[config.mk]
export PLATFORM = asap7
export DESIGN_NAME = mem_wb_lsu
export DESIGN_NICKNAME = d
export VERILOG_FILES = /design/src/rtl/mem_wb_lsu_pkg.sv /design/src/rtl/mem_wb_lsu_align.sv /design/src/rtl/mem_wb_lsu.sv
export SDC_FILE = /design/constraint.sdc
export NUM_CORES = 1
export LEC_CHECK = 0
export ABC_AREA = 1
export ABC_CLOCK_PERIOD_IN_PS = 430
export BUFFER_PORTS_ARGS = -buffer_cell BUFx2_ASAP7_75t_R
export CORE_MARGIN = 1.2
export CORE_UTILIZATION = 45
export CORNER = TC
export CTS_CLUSTER_DIAMETER = 20
export CTS_CLUSTER_SIZE = 16
export DETAILED_ROUTE_END_ITERATION = 6
export PLACE_DENSITY_LB_ADDON = 0.08
export SLEW_MARGIN = 20
export SYNTH_ARGS = -nofsm -noshare
export SYNTH_HDL_FRONTEND = slang
export SYNTH_SLANG_ARGS = --single-unit
[constraint.sdc]
# times in ps, capacitances in fF
create_clock -name clk -period 430 [get_ports clk]
set_input_delay 0 -clock clk [delete_from_list [all_inputs] [get_ports clk]]
set_output_delay 0 -clock clk [all_outputs]
set_load 5 [all_outputs]
[src/rtl/mem_wb_lsu_pkg.sv]
// Shared types for the MEM/WB load-store stage: op encodings, request record, trap causes.
// No logic, no latency.
// No flow control; types only.
package mem_wb_lsu_pkg;

  typedef logic [31:0] rdata_t;
  typedef logic [4:0]  raddr_t;

  typedef enum logic [1:0] {
    NO_LSU    = 2'd0,
    LSU_LOAD  = 2'd1,
    LSU_STORE = 2'd2
  } lsu_op_typ_t;

  // BU/HU are zero-extending loads; stores treat them like B/H
  typedef enum logic [2:0] {
    LSU_B  = 3'd0,
    LSU_H  = 3'd1,
    LSU_W  = 3'd2,
    LSU_BU = 3'd3,
    LSU_HU = 3'd4
  } lsu_width_t;

  typedef struct packed {
    lsu_op_typ_t op_typ;
    lsu_width_t  width;
    logic [31:0] addr;
    logic [31:0] wdata;
  } s_lsu_op_t;

  typedef struct packed {
    rdata_t result;
    raddr_t rd_addr;
    logic   we_rd;
  } s_ex_mem_wb_t;

  typedef struct packed {
    logic [31:0] mcause;
    logic [31:0] mtval;
  } s_trap_info_t;

  typedef enum logic [1:0] {
    IDLE = 2'd0,
    REQ  = 2'd1,
    RESP = 2'd2,
    DONE = 2'd3
  } lsu_fsm_t;

  // Request captured in IDLE and held for the whole transaction
  typedef struct packed {
    logic [31:0] addr;
    logic        we;
    logic [31:0] wdata;
    logic [3:0]  strb;
    lsu_width_t  width;
  } s_lsu_req_t;

  localparam logic [31:0] MCAUSE_LD_MISALIGN = 32'd4;
  localparam logic [31:0] MCAUSE_LD_FAULT    = 32'd5;
  localparam logic [31:0] MCAUSE_ST_MISALIGN = 32'd6;
  localparam logic [31:0] MCAUSE_ST_FAULT    = 32'd7;

endpackage

[src/rtl/mem_wb_lsu_align.sv]
// Byte-lane helper: alignment check, store strobes/lane replication, load extract and extension.
// Purely combinational, zero latency.
// No flow control.
module mem_wb_lsu_align
  import mem_wb_lsu_pkg::*;
(
  input  lsu_width_t  op_width,
  input  logic [1:0]  op_offs,
  input  logic [31:0] op_wdata,
  output logic        aligned,
  output logic [3:0]  strb,
  output logic [31:0] wdata,
  input  lsu_width_t  ld_width,
  input  logic [1:0]  ld_offs,
  input  logic [31:0] rdata,
  output logic [31:0] ld_data
);

  logic [7:0]  ld_byte;
  logic [15:0] ld_half;

  // Store side: alignment, strobes and data replicated onto every lane
  always_comb begin
    aligned = 1'b1;
    strb    = 4'hF;
    wdata   = op_wdata;
    case (op_width)
      LSU_B, LSU_BU: begin
        strb  = 4'b0001 << op_offs;
        wdata = {4{op_wdata[7:0]}};
      end
      LSU_H, LSU_HU: begin
        aligned = ~op_offs[0];
        strb    = 4'b0011 << op_offs;
        wdata   = {2{op_wdata[15:0]}};
      end
      default: begin
        aligned = (op_offs == 2'b00);
      end
    endcase
  end

  // Load side: pick the addressed byte/half from the full bus word, then extend
  always_comb begin
    case (ld_offs)
      2'd0:    ld_byte = rdata[7:0];
      2'd1:    ld_byte = rdata[15:8];
      2'd2:    ld_byte = rdata[23:16];
      default: ld_byte = rdata[31:24];
    endcase
    ld_half = ld_offs[1] ? rdata[31:16] : rdata[15:0];
    case (ld_width)
      LSU_B:   ld_data = {{24{ld_byte[7]}}, ld_byte};
      LSU_BU:  ld_data = {24'd0, ld_byte};
      LSU_H:   ld_data = {{16{ld_half[15]}}, ld_half};
      LSU_HU:  ld_data = {16'd0, ld_half};
      default: ld_data = rdata;
    endcase
  end

endmodule

[src/rtl/mem_wb_lsu.sv]
// MEM/WB stage: one load/store at a time on a valid/ready bus, write-back mux, misalign/bus-error traps.
// Zero-wait load: op seen cycle 0, request cycle 1, response cycle 2, DONE cycle 3, RF write cycle 4.
// Holds execute via lsu_bp_o from op acceptance until DONE; request held stable until dreq_ready_i.
module mem_wb_lsu
  import mem_wb_lsu_pkg::*;
#(
  parameter int TIMEOUT_CYC = 256,
  parameter int CNT_W       = (TIMEOUT_CYC > 0) ? $clog2(TIMEOUT_CYC + 1) : 1
) (
  input  logic         clk,
  input  logic         rst,
  input  s_ex_mem_wb_t ex_mem_wb_i,
  input  s_lsu_op_t    lsu_i,
  output logic         lsu_bp_o,
  output rdata_t       wb_value_o,
  output logic         rf_we_o,
  output raddr_t       rf_waddr_o,
  output rdata_t       rf_wdata_o,
  output logic         dreq_valid_o,
  input  logic         dreq_ready_i,
  output logic [31:0]  dreq_addr_o,
  output logic         dreq_we_o,
  output logic [31:0]  dreq_wdata_o,
  output logic [3:0]   dreq_strb_o,
  input  logic         drsp_valid_i,
  input  logic [31:0]  drsp_rdata_i,
  input  logic         drsp_err_i,
  output logic         lsu_trap_o,
  output s_trap_info_t trap_info_o
);

  lsu_fsm_t         state_ff, state_nxt;
  s_lsu_req_t       req_ff;
  logic [CNT_W-1:0] cnt_ff;
  logic             err_ff;
  logic             load_wb_ff;
  logic             kill_ff;
  rdata_t           load_data_ff;

  logic             op_vld;
  logic             op_aligned;
  logic [3:0]       op_strb;
  logic [31:0]      op_wdata;
  rdata_t           ld_ext;
  logic             timeout;
  logic             rsp_hit;
  logic             rsp_err;

  assign op_vld = (lsu_i.op_typ != NO_LSU);

  mem_wb_lsu_align u_align (
    .op_width (lsu_i.width),
    .op_offs  (lsu_i.addr[1:0]),
    .op_wdata (lsu_i.wdata),
    .aligned  (op_aligned),
    .strb     (op_strb),
    .wdata    (op_wdata),
    .ld_width (req_ff.width),
    .ld_offs  (req_ff.addr[1:0]),
    .rdata    (drsp_rdata_i),
    .ld_data  (ld_ext)
  );

  // A silent bus is turned into an error response once the counter reaches the limit
  assign timeout = (TIMEOUT_CYC != 0) && (cnt_ff == CNT_W'(TIMEOUT_CYC));
  assign rsp_hit = drsp_valid_i || timeout;
  assign rsp_err = timeout || drsp_err_i;

  // State register
  always_ff @(posedge clk or negedge rst) begin
    if (!rst) begin
      state_ff <= IDLE;
    end else begin
      state_ff <= state_nxt;
    end
  end

  // Next state, stall and trap outputs
  always_comb begin
    state_nxt   = state_ff;
    lsu_bp_o    = 1'b0;
    lsu_trap_o  = 1'b0;
    trap_info_o = '0;
    case (state_ff)
      IDLE: begin
        if (op_vld) begin
          if (op_aligned) begin
            lsu_bp_o  = 1'b1;
            state_nxt = REQ;
          end else begin
            // Misaligned ops never reach the bus and do not stall execute
            lsu_trap_o         = 1'b1;
            trap_info_o.mcause = (lsu_i.op_typ == LSU_STORE) ? MCAUSE_ST_MISALIGN
                                                             : MCAUSE_LD_MISALIGN;
            trap_info_o.mtval  = lsu_i.addr;
          end
        end
      end
      REQ: begin
        lsu_bp_o = 1'b1;
        if (dreq_ready_i) begin
          state_nxt = RESP;
        end
      end
      RESP: begin
        lsu_bp_o = 1'b1;
        if (rsp_hit) begin
          state_nxt = DONE;
        end
      end
      default: begin
        // DONE: one unstalled cycle lets execute advance past the memory op
        state_nxt = IDLE;
        if (err_ff) begin
          lsu_trap_o         = 1'b1;
          trap_info_o.mcause = req_ff.we ? MCAUSE_ST_FAULT : MCAUSE_LD_FAULT;
          trap_info_o.mtval  = req_ff.addr;
        end
      end
    endcase
  end

  // Request capture, timeout counter, response latch and write-back qualifiers
  always_ff @(posedge clk or negedge rst) begin
    if (!rst) begin
      req_ff       <= '0;
      cnt_ff       <= '0;
      err_ff       <= 1'b0;
      load_wb_ff   <= 1'b0;
      kill_ff      <= 1'b0;
      load_data_ff <= '0;
    end else begin
      // Both flags are single-cycle: they qualify the instruction entering WB next cycle
      load_wb_ff <= (state_ff == DONE) && !req_ff.we && !err_ff;
      kill_ff    <= lsu_trap_o;

      if (state_ff == IDLE && op_vld && op_aligned) begin
        req_ff.addr  <= lsu_i.addr;
        req_ff.we    <= (lsu_i.op_typ == LSU_STORE);
        req_ff.wdata <= op_wdata;
        req_ff.strb  <= op_strb;
        req_ff.width <= lsu_i.width;
      end

      if (state_ff == RESP) begin
        cnt_ff <= cnt_ff + 1'b1;
      end else begin
        cnt_ff <= '0;
      end

      if (state_ff == RESP && rsp_hit) begin
        err_ff       <= rsp_err;
        load_data_ff <= ld_ext;
      end
    end
  end

  assign dreq_valid_o = (state_ff == REQ);
  assign dreq_addr_o  = {req_ff.addr[31:2], 2'b00};
  assign dreq_we_o    = req_ff.we;
  assign dreq_wdata_o = req_ff.wdata;
  assign dreq_strb_o  = req_ff.strb;

  assign wb_value_o = load_wb_ff ? load_data_ff : ex_mem_wb_i.result;
  assign rf_wdata_o = wb_value_o;
  assign rf_waddr_o = ex_mem_wb_i.rd_addr;
  assign rf_we_o    = ex_mem_wb_i.we_rd && (ex_mem_wb_i.rd_addr != '0) && !kill_ff;

endmodule

Word-level counts from Yosys, hierarchy flattened
Cells that the tools add are included. Widths: inputs -> output; s select.

Register bits: 118. Word-level logic and storage cells: 81.

Add/sub/neg operators: 1. Equal/unequal tests: 17. Shift operators: 2. Mux-type cells: 26. Bitwise operators: 1. Reduce and logical (&&, ||, !) cells: 23.

Operators by type and width (number): $pmux 32 s4 (1); $mux 35 (3); $pmux 35 s2 (1); $pmux 32 s2 (1); $mux 32 (1); $pmux 8 s3 (1); $mux 16 (1); $mux 2 (6); $add 9x1->9 const B (1); $eq 9x9->1 const B (1); $mux 9 (1); $eq 2x2->1 const B (4); $pmux 4 s2 (1); $logic_and 1x1->1 (7); $eq 3x1->1 const B (2); $eq 3x2->1 const B (2); $eq 3x3->1 const B (2); $logic_not 2->1 (3); $logic_not 3->1 (2); $ne 2x2->1 const B (3); $pmux 1 s2 (3); $pmux 2 s3 (1); $reduce_or 2->1 (3); $mux 1 (5); other kinds (10) (14).

Depth between registers and ports, before layout
Gate-level depths: netlist of the first run.

Word-level depth: 6. Gate-level depth with buffers: 9. Gate-level depth less buffers: 7.

By module
Synthesis of the first run repeated with hierarchy kept, for this count alone.

Cell total of the unflattened synthesis: 1131. Area total of the unflattened synthesis: 133.378 sq um.

By module, submodules not included: mem_wb_lsu (instances 1, cells each 839, area an instance 103.343 sq um); mem_wb_lsu_align (instances 1, cells each 292, area an instance 30.035 sq um).

Worst setup path after synthesis of the first run
No wires, ideal clock.

Kind: register to output. Start point: reg state_ff[0]. End point: out trap_info_o[34] (netlist bit). Data arrival time: 291.6 ps. Required time: 430.0 ps. Setup slack: 138.4 ps. Cell stages (with the launch flop): 7. Path buffers: 2. Path through: DFFASRHQNx1 > NOR2x1 > AND2x2 > INVx1 > BUFx2 > NAND2x1 > BUFx2.

RTL lines: from (decl) (line mem_wb_lsu.sv:32) `lsu_fsm_t state_ff, state_nxt;`; from (signal assigned) (line mem_wb_lsu.sv:74) `state_ff <= state_nxt;`; to (decl) (line mem_wb_lsu.sv:29) `output s_trap_info_t trap_info_o`.

Worst setup path after layout of the first run
Start point: reg state_ff[0]. End point: out lsu_bp_o.

Longest elaborated chain between the ends: 3.

Ends and longest elaborated chain: $eq 2x1->1 / $eq 2x2->1 (equally long branches) (line mem_wb_lsu.sv:84) `case (state_ff)`; $reduce_or 2->1 (no source line); $pmux 1 s2 * (line mem_wb_lsu.sv:84); to (decl) (line mem_wb_lsu.sv:14) `output logic lsu_bp_o,`.

Mark *: on every way between the ends. The rest lies on a longest branch, timed or not.

==> results of run 1 <==
==> flip-flops by register name, summed over array words and instances, names as in the netlist, 2 cells and up <==
| register | cells |
|---|---|
| load_data_ff | 32 |
| dreq_addr_o | 30 |
| cnt_ff | 9 |
| dreq_wdata_o | 32 |
| dreq_strb_o | 4 |
| req_ff | 5 |
| state_ff | 2 |
==> synth_stat cells <==
library cell | n | share of area
OAI21x1 | 126 | 0.11
NAND2x2 | 4 | 0.0044
OAI22x1 | 33 | 0.037
XOR2x2 | 1 | 0.0012
OR2x2 | 1 | 0.00067
INVx4 | 2 | 0.0013
BUFx2 | 162 | 0.090
BUFx6f | 7 | 0.0078
DFFASRHQNx1 | 118 | 0.34
BUFx12f | 1 | 0.0020
AO21x1 | 47 | 0.031
AND2x2 | 62 | 0.041
INVx1 | 172 | 0.057
NOR2x1 | 103 | 0.069
NOR3x1 | 24 | 0.029
NOR2x2 | 2 | 0.0022
NAND3x2 | 1 | 0.0022
OA21x2 | 5 | 0.0039
AOI21x1 | 65 | 0.058
TIELOx1 | 1 | 0.00033
OR5x1 | 1 | 0.00089
TIEHIx1 | 1 | 0.00033
BUFx4f | 2 | 0.0018
AND3x1 | 13 | 0.0087
INVx2 | 2 | 0.00089
NAND3x1 | 14 | 0.017
BUFx3 | 16 | 0.011
NAND2x1 | 102 | 0.068
==> per-stage QoR <==
step                      setup slack, ps  power [mW]  utilization  instance area (sq um)  hold WS, ps
after floorplan                       138        1.91            -                    138        -21.2
after global placement                128        2.08        0.532                    151         26.1
after detailed placement              123        2.08        0.532                    151         27.1
after CTS                            58.4        2.62        0.630                    179        -41.3
after global routing                 24.7        2.79        0.658                    187        0.910
final                                30.8        2.69        0.658                    187        0.934
==> area by class of cell <==
| class | count | area (sq um) | share of cell area |
|---|---|---|---|
| flip-flops and latches | 118 | 44.7 | 0.239 |
| inverters | 176 | 7.83 | 0.0418 |
| tie cells | 149 | 6.52 | 0.0348 |
| multi-input cells | 604 | 63.8 | 0.341 |
| repair buffers | 754 | 55.7 | 0.297 |
| clock buffers | 23 | 4.40 | 0.0235 |
| well taps | 124 | 3.62 | 0.0193 |
| clock inverters | 9 | 0.773 | 0.00412 |
==> power by group <==
part,internal (mW),switching (mW),leakage [nW],total (mW)
Clock,0.219,0.150,7.39,0.368
Sequential,0.517,0.102,19.9,0.619
Combinational,0.661,1.04,110,1.70
==> routing by layer <==
layer	GRT usage	vias to the layer above	share of wire
M2	0.226	6100	0.35
M4	0.0445	193	0.12
M3	0.216	729	0.48
M6	0	0	0
M7	0	-	0
M1	-	4587	-
M5	0.0354	2	0.052
==> critical path: cells and delay by family (launching register included) <==
kind | cells | cell delay, ps
and+or+nand+nor | 3 | 95
AOI/OAI and AO/OA | 1 | 17
DFF | 1 | 77
buffers and inverters | 2 | 79
==> worst min path at each step <==
| stage | slack [ps] | end |
|---|---|---|
| 2_1_floorplan | -21 | cnt_ff[0]$_DFF_PN0_ |
| 3_3_place_gp | 26 | dreq_addr_o[26]$_DFFE_PN0P_ |
| 3_5_place_dp | 27 | dreq_addr_o[21]$_DFFE_PN0P_ |
| 4_1_cts | -41 | dreq_wdata_o[14]$_DFFE_PN0P_ |
| 5_1_grt | 0.9 | req_ff[1]$_DFFE_PN0P_ |
| 6_report | 0.9 | dreq_wdata_o[14]$_DFFE_PN0P_ |
==> cells by family after synthesis <==
group	share of synthesized area
buffers and inverters	0.172
AND/OR/NAND/NOR	0.244
AO/OA/AOI/OAI	0.242
other	0.000667
flip-flops	0.341
XOR/XNOR	0.00122
==> cell usage in the layout, fill, tap and decap left out, drive strengths merged <==
cell type and n:
BUF 777, INV 185, OAI21 126, DFFASRHQN 118
TIEHI 118, NAND2 106, NOR2 105, AOI21 65
AND2 62, AO21 47, OAI22 33, TIELO 31
NOR3 24, NAND3 15, AND3 13, OA21 5
XOR2 1, OR2 1, OR5 1
==> results.yml, run 1 <==
floorplanning:
  dieArea_sq_um: 379
  rows: 62
  die_h_um: 19.5
  io_pins: 350
  initial_utilization: 0.461
  core_area_sq_um: 285
  die_x_um: 19.5
sta:
  setup_tns_ps: 0
  timing.final.crit_share: 0.928
  tightest_slew_ps: 194
  setup_viol: 0
  rsz0062_at_grt: "false"
  finalCriticalPeriod_ps: 399
  clock.fmax_ghz: 2.51
  hold_viol: 0
  slew_headroom: 0.393
  fin_worst_skew_ps: 5.20
  slew_violations: 0
routing:
  ant_nets: 0
  drtIter0Drc: 163
  drc: 0
  wl_m2_um: 1210
  routedWlPerCell_um: 1.75
  drt_first_pass_iters: 4
  drt-total-wl_um: 3430
  viasPerCell: 5.93
  wl_m3_um: 1640
  wl_m4_um: 395
  vias: 11600
placement:
  place_hpwl_um: 2370
  dp_cells: 1504
  gp_congestion: 0.560
  port_buffers: 318
worst_hold_path:
  hold_start: "lsu_i[14]"
  hold_class: "input port to flip-flop"
  worstHoldPathCells: 7
cts:
  clock_latency_ps: 83
  numCtsBuffers: 17
  clkTransAtPathRegs_ps: 15
  htree_levels: 4
  cts_tree: "done"
  cts-root-buf: "BUFx4"
  cts_sinks: 118
  cts_hold_repair.buffers: 310
  cts_setup_buffers: 0
  clock_path_buffers: 2
worst_setup_path:
  r2r_setup_slack_ps: 72
  crit_path_max_incr_delay_ps: 77
  r2r_end: "load_data_ff[8]$_DFFE_PN0P_"
  path_cells: "AND2x2 > AND2x2 > OAI21x1 > BUFx10 > NAND2x1 > BUFx2"
  critical_path.most_common_cell: "AND2x2"
  arrival_ps: 399
  critPathKind: "flip-flop to output pin"
  cp-end-kind: "output pin"
  critPathLaunch: "state_ff[0]$_DFFE_PN0P_"
  slowest_stage: "DFFASRHQNx1"
  crit_fanout: 93
  reg2reg_depth: 9
  endpoint: "lsu_bp_o"
  critical_path_required_ps: 430
  cp-start-kind: "flip-flop"
  r2r_start: "req_ff[41]$_DFFE_PN0P_"
synth:
  ys_ff_latch: 118
  synthCells: 1088
  avgSynthCellArea_sq_um: 0.121
  seq_area_frac_synth: 0.341
  ys_warn_count: 1
  syn_area_sq_um: 131
  yosys.cell_types.count: 28
grt:
  first_global_vias: 10800
  grt_max_degree: 94
  grt_pass1_wl_um: 5280
  grt_usage: 0.107
  overflow: 0
finish:
  n_fill_cell: 1605
  antennaDiodeCount: 0
  nets: 1964
  drive_above_1_share: 0.473
  syn_to_final_growth_pct: 42.8
  final_cells: 1957
pwr:
  p_leak_nw: 137
  vdd_ir_drop_max_mv: 5.13
  power.density_nw_per_um2: 14400
outcome:
  status: "finished, final reports clean"
flow_run:
  drv_cap: 0
Power figures use the tool's default switching activity.
==> inputs of run 2 (changes only) <==
ABC_AREA = 0   (was 1)
==> results.yml, run 2 <==
synth:
  synth-main-ff-cell: "DFFASRHQNx1"
  yosys-top-cells-area: "DFFASRHQNx1 40%, BUFx2 11%, AND2x2 8.1%, AO21x1 7.0%, OA21x2 5.5%"
  yosysMostFrequentCell: "BUFx2"
  seq_area_frac_synth: 0.400
  yosysTopAreaCell: "DFFASRHQNx1"
  synthCells: 899
  syn_area_sq_um: 112
  yosys.cell_types.count: 36
  avgSynthCellArea_sq_um: 0.124
  ys_ff_latch: 118
  ys_warn_count: 1
  synthTopCellsByCount: "166 x BUFx2, 118 x DFFASRHQNx1, 105 x INVx1"
  synth_top_area_share: 0.400
  async_flop_share: 1.00
sta:
  fin_worst_skew_ps: 4.40
  hold_viol: 0
  setup_viol: 0
  finalCriticalPeriod_ps: 386
  tightest_slew_ps: 234
  slew_violations: 0
  timing.final.crit_share: 0.899
  slew_headroom: 0.268
  whs_ps: 4.67
  clock.fmax_ghz: 2.59
  rsz0062_at_grt: "false"
  postLayoutSetupSlackWorst_ps: 43.5
  setup_tns_ps: 0
worst_setup_path:
  cp.depth: 7
  crit_fanout: 24
  critical_path.most_common_cell: "BUFx2"
  critical_path_required_ps: 506
  path_buf_inv: 3
  reg2reg_depth: 7
  path_cells: "INVx3 > AO21x2 > OA211x2 > AO221x1 > BUFx2 > OA21x2 > BUFx2"
  critPathKind: "flip-flop to flip-flop"
  cp-start-kind: "flip-flop"
  cp_top_family: "compound AO/OA/AOI/OAI gates"
  slowest_stage: "DFFASRHQNx1"
  arrival_ps: 462
  cp-end-kind: "flip-flop"
  crit_path_max_incr_delay_ps: 109
finish:
  final_cells: 1656
  final_core_util: 0.661
  drive_above_1_share: 0.582
  final_area_sq_um: 160
  syn_to_final_growth_pct: 42.9
  final_common_cell: "BUFx2"
  nets: 1673
  antennaDiodeCount: 0
  n_fill_cell: 1374
  final_cell_mix: "642 x BUFx2, 118 x DFFASRHQNx1, 118 x TIEHIx1"
floorplanning:
  rows: 57
  die_x_um: 18.2
  io_pins: 350
  core_area_sq_um: 242
  dieArea_sq_um: 330
  initial_utilization: 0.463
  die_h_um: 18.2
routing:
  vias: 10500
  wl_m2_um: 1050
  ant_nets: 0
  drtIter0Drc: 259
  wl_m3_um: 1540
  drt-total-wl_um: 3240
  viasPerCell: 6.34
  wl_m4_um: 476
  routedWlPerCell_um: 1.96
  drt_first_pass_iters: 6
  drc: 0
cts:
  htree_levels: 4
  numCtsBuffers: 17
  cts_tree: "done"
  post_cts_resized: 0
  clock_path_buffers: 2
  cts_hold_repair.buffers: 268
  cts_sinks: 118
  clkTransAtPathRegs_ps: 14
  cts-root-buf: "BUFx4"
  cts_setup_buffers: 0
  clock_latency_ps: 82
grt:
  grt_pass1_wl_um: 4770
  grt_usage: 0.113
  overflow: 0
  grt_max_degree: 71
  first_global_vias: 9648
pwr:
  vdd_ir_drop_max_mv: 4.48
  power.density_nw_per_um2: 14400
  p_total_mw: 2.31
  p_leak_nw: 124
flow_run:
  drv_cap: 0
placement:
  gp_congestion: 0.547
  place_ws_ps: 89.7
  dpl_cell_area_sq_um: 131
  port_buffers: 318
  place_hpwl_um: 2200
  dp_cells: 1299
outcome:
  status: "finished, final reports clean"
worst_hold_path:
  worstHoldPathCells: 7
  hold_class: "input port to flip-flop"
[run 2: cell count changes after synthesis, moves of 54 or more]
cell and delta:
OAI21x1 -121, INVx1 -67, NOR2x1 -85, AOI21x1 -54, OA21x2 +55, NAND2x1 -62
[run 2: metal layers]
| layer | vias up | GRT usage | part of all wire |
|---|---|---|---|
| M7 | - | 0 | 0 |
| M5 | 2 | 0.0389 | 0.055 |
| M3 | 844 | 0.227 | 0.48 |
| M6 | 0 | 0 | 0 |
| M4 | 199 | 0.0525 | 0.15 |
| M2 | 5465 | 0.237 | 0.32 |
| M1 | 3988 | - | - |
[run 2: cells by family after synthesis]
group,count (synthesis),synth area share
buf+inv,297,0.175
compound gates,252,0.238
simple gates,225,0.179
flops,118,0.400
xor+xnor,5,0.00717
other cells,2,0.000782
[run 2: path summary, 6_finish.rpt]
check / from / end / slack (ps)
worst max-delay path: req_ff[41]$_DFFE_PN0P_ / load_data_ff[11]$_DFFE_PN0P_ / 44
worst min-delay path: lsu_i[0] / dreq_wdata_o[0]$_DFFE_PN0P_ / 5
worst max register to register: req_ff[41]$_DFFE_PN0P_ / load_data_ff[11]$_DFFE_PN0P_ / 44
worst min register to register: dreq_wdata_o[18]$_DFFE_PN0P_ / dreq_wdata_o[18]$_DFFE_PN0P_ / 58
max in group asynchronous: rst / dreq_addr_o[7]$_DFFE_PN0P_ / 337
min in group asynchronous: rst / dreq_wdata_o[6]$_DFFE_PN0P_ / 6
[run 2: worst reg2reg max path, stage by stage (launching register included)]
cell	delay, ps
DFFASRHQNx1	109
INVx3	49
AO21x2	45
OA211x2	64
AO221x1	53
BUFx2	20
OA21x2	22
BUFx2	19
[run 2: power breakdown]
group	switching (mW)	total [mW]	leakage (nW)	internal [mW]
Combinational	0.708	1.32	95.6	0.612
Clock	0.148	0.362	7.28	0.215
Sequential	0.0906	0.625	20.8	0.535
Total	0.946	2.31	124	1.36
[run 2: cell type report]
class	instances	area (sq um)	area share
clock inverters	10	0.816	0.00510
multi-input cells	482	47.6	0.297
tie cells	149	6.52	0.0407
clock buffers	22	4.30	0.0269
well taps	114	3.32	0.0208
repair buffers	654	48.0	0.300
inverters	107	4.72	0.0295
flip-flops and latches	118	44.7	0.280
